$ cat src/rtl/ahb_pkg.sv
// Shared AHB-Lite types: transfer/burst encodings and burst length lookup.
package ahb_pkg;

    localparam int MAX_MASTERS = 16;

    typedef enum logic [1:0] {
        IDLE   = 2'b00,
        BUSY   = 2'b01,
        NONSEQ = 2'b10,
        SEQ    = 2'b11
    } htrans_t;

    typedef enum logic [2:0] {
        SINGLE = 3'd0,
        INCR   = 3'd1,
        WRAP4  = 3'd2,
        INCR4  = 3'd3,
        WRAP8  = 3'd4,
        INCR8  = 3'd5,
        WRAP16 = 3'd6,
        INCR16 = 3'd7
    } hburst_t;

    // 0 means undefined-length INCR
    function automatic logic [4:0] burst_beats(hburst_t b);
        logic [4:0] n;
        unique case (b)
            SINGLE:         n = 5'd1;
            INCR:           n = 5'd0;
            WRAP4, INCR4:   n = 5'd4;
            WRAP8, INCR8:   n = 5'd8;
            WRAP16, INCR16: n = 5'd16;
            default:        n = 5'd0;
        endcase
        return n;
    endfunction

endpackage

$ cat src/rtl/ahb_burst_monitor.sv
// Tracks beats remaining in a fixed-length burst and flags bursts that are
// cut short by IDLE, a new NONSEQ, or a change of bus owner.
module ahb_burst_monitor
    import ahb_pkg::*;
(
    input  logic       hclk,
    input  logic       hresetn,
    input  logic       hready,
    input  htrans_t    htrans,
    input  hburst_t    hburst,
    input  logic [3:0] hmaster,
    input  logic [3:0] hmaster_d,
    output logic       burst_abort
);

    logic [3:0] cnt;
    logic [3:0] cnt_nxt;
    logic       abort_nxt;
    logic       abort;
    logic [4:0] beats;
    logic       fixed;

    always_ff @(posedge hclk or negedge hresetn) begin
        if (!hresetn) begin
            cnt         <= '0;
            burst_abort <= 1'b0;
        end else begin
            cnt         <= cnt_nxt;
            burst_abort <= abort_nxt;
        end
    end

    always_comb begin
        cnt_nxt   = cnt;
        abort_nxt = 1'b0;
        beats     = burst_beats(hburst);
        fixed     = (beats > 5'd1);
        abort     = (cnt != 4'd0) &&
                    ((htrans == IDLE) || (htrans == NONSEQ) ||
                     (hmaster != hmaster_d));
        if (hready) begin
            abort_nxt = abort;
            if ((htrans == NONSEQ) && fixed) begin
                cnt_nxt = 4'(beats - 5'd1);
            end else if (abort) begin
                cnt_nxt = '0;
            end else if ((htrans == SEQ) && (cnt != 4'd0)) begin
                cnt_nxt = cnt - 4'd1;
            end
        end
    end

endmodule

$ cat src/rtl/ahb_master_mux.sv
// AHB master-to-bus multiplexer: combinational address phase, registered
// data-phase owner. Optional burst monitor under AHB_MUX_BURST_MON_EN.
module ahb_master_mux
    import ahb_pkg::*;
#(
    parameter int NUM_MASTERS = 16,
    parameter int ADDR_WIDTH  = 32,
    parameter int DATA_WIDTH  = 32
) (
    input  logic                              HCLK,
    input  logic                              HRESETn,
    input  logic [3:0]                        HMASTER,
    input  logic                              HMASTLOCK,
    input  logic                              HREADY,
    input  logic [NUM_MASTERS*ADDR_WIDTH-1:0] HADDRx,
    input  logic [NUM_MASTERS*2-1:0]          HTRANSx,
    input  logic [NUM_MASTERS-1:0]            HWRITEx,
    input  logic [NUM_MASTERS*3-1:0]          HSIZEx,
    input  logic [NUM_MASTERS*3-1:0]          HBURSTx,
    input  logic [NUM_MASTERS*4-1:0]          HPROTx,
    input  logic [NUM_MASTERS*DATA_WIDTH-1:0] HWDATAx,
    output logic [ADDR_WIDTH-1:0]             HADDR,
    output logic [1:0]                        HTRANS,
    output logic                              HWRITE,
    output logic [2:0]                        HSIZE,
    output logic [2:0]                        HBURST,
    output logic [3:0]                        HPROT,
    output logic                              HMASTLOCK_O,
    output logic [DATA_WIDTH-1:0]             HWDATA,
    output logic [3:0]                        HMASTER_D,
`ifdef AHB_MUX_BURST_MON_EN
    output logic                              BURST_ABORT,
`endif
    output logic                              DATA_ACTIVE
);

    // Full 16-entry tables; unused slots read as zero, which is IDLE.
    logic [ADDR_WIDTH-1:0] haddr_a  [MAX_MASTERS];
    logic [1:0]            htrans_a [MAX_MASTERS];
    logic                  hwrite_a [MAX_MASTERS];
    logic [2:0]            hsize_a  [MAX_MASTERS];
    logic [2:0]            hburst_a [MAX_MASTERS];
    logic [3:0]            hprot_a  [MAX_MASTERS];
    logic [DATA_WIDTH-1:0] hwdata_a [MAX_MASTERS];

    for (genvar m = 0; m < MAX_MASTERS; m++) begin : g_slot
        if (m < NUM_MASTERS) begin : g_used
            assign haddr_a[m]  = HADDRx[m*ADDR_WIDTH +: ADDR_WIDTH];
            assign htrans_a[m] = HTRANSx[m*2 +: 2];
            assign hwrite_a[m] = HWRITEx[m];
            assign hsize_a[m]  = HSIZEx[m*3 +: 3];
            assign hburst_a[m] = HBURSTx[m*3 +: 3];
            assign hprot_a[m]  = HPROTx[m*4 +: 4];
            assign hwdata_a[m] = HWDATAx[m*DATA_WIDTH +: DATA_WIDTH];
        end else begin : g_unused
            assign haddr_a[m]  = '0;
            assign htrans_a[m] = '0;
            assign hwrite_a[m] = 1'b0;
            assign hsize_a[m]  = '0;
            assign hburst_a[m] = '0;
            assign hprot_a[m]  = '0;
            assign hwdata_a[m] = '0;
        end
    end

    assign HADDR       = haddr_a[HMASTER];
    assign HTRANS      = htrans_a[HMASTER];
    assign HWRITE      = hwrite_a[HMASTER];
    assign HSIZE       = hsize_a[HMASTER];
    assign HBURST      = hburst_a[HMASTER];
    assign HPROT       = hprot_a[HMASTER];
    assign HMASTLOCK_O = HMASTLOCK;

    // Wait states hold the data-phase owner
    always_ff @(posedge HCLK or negedge HRESETn) begin
        if (!HRESETn) begin
            HMASTER_D   <= '0;
            DATA_ACTIVE <= 1'b0;
        end else if (HREADY) begin
            HMASTER_D   <= HMASTER;
            DATA_ACTIVE <= HTRANS[1];
        end
    end

    assign HWDATA = DATA_ACTIVE ? hwdata_a[HMASTER_D] : '0;

`ifdef AHB_MUX_BURST_MON_EN
    ahb_burst_monitor u_mon (
        .hclk        (HCLK),
        .hresetn     (HRESETn),
        .hready      (HREADY),
        .htrans      (htrans_t'(HTRANS)),
        .hburst      (hburst_t'(HBURST)),
        .hmaster     (HMASTER),
        .hmaster_d   (HMASTER_D),
        .burst_abort (BURST_ABORT)
    );
`endif

endmodule

$ cat config.mk
export PLATFORM = asap7
export DESIGN_NAME = ahb_master_mux
export DESIGN_NICKNAME = d
export VERILOG_FILES = /design/src/rtl/ahb_pkg.sv /design/src/rtl/ahb_burst_monitor.sv /design/src/rtl/ahb_master_mux.sv
export SDC_FILE = /design/constraint.sdc
export NUM_CORES = 1
export LEC_CHECK = 0
export ABC_AREA = 0
export BUFFER_PORTS_ARGS = -buffer_cell BUFx3_ASAP7_75t_R
export CAP_MARGIN = 20
export CORE_AREA = 2 2 43.1 43.3
export CORNER = WC
export CTS_CLUSTER_SIZE = 14
export DETAILED_ROUTE_END_ITERATION = 10
export DIE_AREA = 0 0 45.1 45.3
export PLACE_DENSITY_LB_ADDON = 0.1
export SKIP_CTS_REPAIR_TIMING = 1
export SYNTH_ARGS = -nofsm -noshare
export SYNTH_HDL_FRONTEND = slang
export SYNTH_SLANG_ARGS = --single-unit
$ cat constraint.sdc
# times in ps, capacitances in fF
create_clock -name HCLK -period 830 [get_ports HCLK]
set_clock_uncertainty 20 [all_clocks]
set_input_delay 166 -clock HCLK [delete_from_list [all_inputs] [get_ports HCLK]]
set_output_delay 166 -clock HCLK [all_outputs]
set_load 1 [all_outputs]
==> results.md <==
* Mean instance size in the synthesized netlist at 0.0869 sq um
* Share of the yosys chip area belonging to registers at 0.882%
* Routed wirelength normalized by instance count at 5.21 um
* Initial standard-cell utilization of the core at 12.8%
* Kind of critical path: in2out
* Path type of the worst min-delay path: in2async
* Critical path startpoint category: input port
* Count of pins over their slew limit at 0
* Design internal power at 251 uW
* Die height at 45.3 um
* Critical path's largest stage delay at 109 ps
* Port Buf Inserts at 1320
* Static leakage at 3.99 uW
* Worst-case setup slack after placement at 60.7 ps
* Deepest level of the CTS H-tree at 1
* Global Route Usage Sum at 11.5%
* Net switching fraction of the power at 40.0%
* Maximum number of pins on one net before global-route repair at 81
* Clock Tree Root: BUFx8
* Count of nets after finishing at 4849
* Combinational fraction of design power at 95.5%
* Number of warnings reported in the yosys synthesis log at 1
* Share of final-layout standard cells stronger than drive strength 1 at 59.1%
* RSZ-0062 raised after global routing: false
* Io pins at 1323
* Required time of the critical path at 644 ps
* Number of antenna-violating nets in the routed design at 0
* Worst Setup Slack, final at 27.0 ps
* Via count of the first global-routing pass at 26400
* Setup-violating endpoint count in the final report at 0
* Peak VDD IR at 0.444 mV
* Clock Tree Buf Depth at 2
* Post-synthesis to final-layout area growth at 53.8%
* Core box area at 1680 sq um
* Clock Power Share at 3.1%
* Fin Setup TNS at 0 ps
* Part of the cycle the worst path needs at 96.8%
* X dimension of the die at 45.1 um
* Row count at 152
* Routability cong. at 0.621
* Instance count of the mapped netlist at 2472
* Arrival @ worst endpoint at 617 ps
* DR DRC count at 0
* Vias per Instance at 7.15
* Iteration count of the initial detailed-routing pass at 4
* Worst setup EP type: output pin
* Worst path bufs/invs at 3
* Finished layout cell area at 331 sq um
* Cell-by-cell trace of the critical path: BUFx12, BUFx5, OA211x2, OR3x1, AND3x1, NOR2x1, BUFx3
* Synthesis-stage register bit count at 5
* Wire length of the first global-routing pass at 25800 um
* Net switching power at 170 uW
* Total routed wirelength at 20800 um
* Sink Count at 5
* Sequential cell fraction of total power at 1.4%
* Number of distinct library cells after synthesis at 21
* Instance area after placement at 330 sq um
* Post-CTS clock slew at the launch and capture registers of the worst setup and hold paths at 14 ps
* TritonCTS clock tree: built
* Fin util at 19.6%
* Residual overflow from global routing at 0
* DIE AREA at 2040 sq um
* CP Launch Point: HMASTER[0]
* Outcome: finished clean
* Source of the worst register-to-register timing path: HMASTER_D[1]$_DFFE_PN0P_
* Detailed router's first-iteration violation count at 778
* Skew-Pair Late Insertion Delay at 58 ps
* Via count of the routed design at 28500
* Antenna fix cells at 0
* Max Fclk at 1250 MHz
* Pin slew with the least headroom to its limit at 269 ps
* Synth Cell Area at 215 sq um
* Max-Slew Margin vs Limit at 16.1%
* Power density of the placed cells at 1290 nW/um^2
* Dpl hpwl at 18400 um
* Crit-path slowest cell: OA211x2
* Max Cap Violations at 0
* Post-route minimum period at 803 ps
* Max FO, Critical Path at 63
* Number of hold violations in the final report at 0
* Kind of cell adding the most delay to the critical path: buffers and inverters
* TritonCTS buffer count at 3
## layout make-up
type,count,area (sq um)
clock buffers,4,0.598
multi-input cells,1820,176
inverters,361,16.1
well taps,381,11.1
tie cells,5,0.219
fillers,8215,1350
flip-flops and latches,5,1.90
repair buffers,1413,125
## cell usage in the layout, fill, tap and decap left out
cell type	instances
BUFx3	1335
OA211x2	419
AO21x1	373
INVx1	354
NAND2x1	354
AND2x2	200
OR3x1	179
AND3x1	88
OR2x2	68
NOR2x1	61
BUFx2	39
AO32x1	32
BUFx6f	23
OA22x2	22
AOI211x1	22
BUFx5	14
DFFASRHQNx1	5
TIEHIx1	5
BUFx8	4
INVx4	3
INVx3	2
INVx6	1
INVx2	1
AND4x1	1
AO221x1	1
BUFx12	1
BUFx4	1
## cell families after synthesis
| logic type | count (synthesis) | share of synthesized area, % |
|---|---|---|
| AND/OR/NAND/NOR | 951 | 38.7 |
| AO/OA/AOI/OAI | 869 | 43.0 |
| flip-flops | 5 | 0.882 |
| buffers and inverters | 646 | 17.4 |
| other | 1 | 0.0204 |
## flip-flops by register name, indices dropped and copies added (netlist names)
signal       flops
HMASTER_D        4
DATA_ACTIVE      1
## power by group through the flow
stage                     clock (uW)  sequential, uW  combinational, uW
final                           13.1            5.92                406
after floorplan                    0            5.86                236
after detailed placement           0            6.29                410
after global placement             0            6.27                411
after global routing            13.4            5.98                427
after CTS                       13.1            6.23                412
## stage by stage
stage / std cells / hold slack, ps / power (uW)
floorplan: 2476 / 100 / 241
global placement: 3983 / 110 / 417
detailed placement: 3983 / 112 / 416
CTS: 3987 / 79.7 / 431
global route: 3989 / 80.5 / 447
finish: 3989 / 80.2 / 425
## path summary, 6_finish.rpt
check,cells past startpoint,slack (ps),to
worst max-delay path,7,27,HADDR[17]
worst min-delay path,1,80,HMASTER_D[3]$_DFFE_PN0P_
worst max register to register,3,454,HMASTER_D[1]$_DFFE_PN0P_
worst min register to register,2,114,HMASTER_D[3]$_DFFE_PN0P_
max in group asynchronous,1,698,HMASTER_D[2]$_DFFE_PN0P_
min in group HCLK,2,114,HMASTER_D[3]$_DFFE_PN0P_
## synthesized netlist by cell type
cell | count | share of area (%)
INVx2 | 1 | 0.027
AOI211x1 | 22 | 1.8
OR3x1 | 179 | 7.3
OA22x2 | 22 | 1.5
NOR2x1 | 61 | 2.5
AO32x1 | 32 | 1.7
AND2x2 | 200 | 8.1
AND3x1 | 88 | 3.6
OR2x2 | 68 | 2.8
BUFx4f | 5 | 0.27
AO221x1 | 1 | 0.068
BUFx2 | 246 | 8.3
BUFx6f | 1 | 0.068
INVx1 | 360 | 7.3
BUFx3 | 33 | 1.3
OA211x2 | 419 | 23
AND4x1 | 1 | 0.047
DFFASRHQNx1 | 5 | 0.88
NAND2x1 | 354 | 14
AO21x1 | 373 | 15
TIEHIx1 | 1 | 0.020
## routing by layer
| metal | vias up | GRT usage [%] | wire [um] |
|---|---|---|---|
| M1 | 10700 | - | - |
| M3 | 2172 | 18.4 | 7640 |
| M5 | 54 | 8.53 | 2680 |
| M4 | 761 | 11.1 | 3780 |
| M2 | 14800 | 19.6 | 6520 |
| M7 | - | 0.289 | 61 |
| M6 | 18 | 0.579 | 118 |
(Power assumes the default switching activity.)
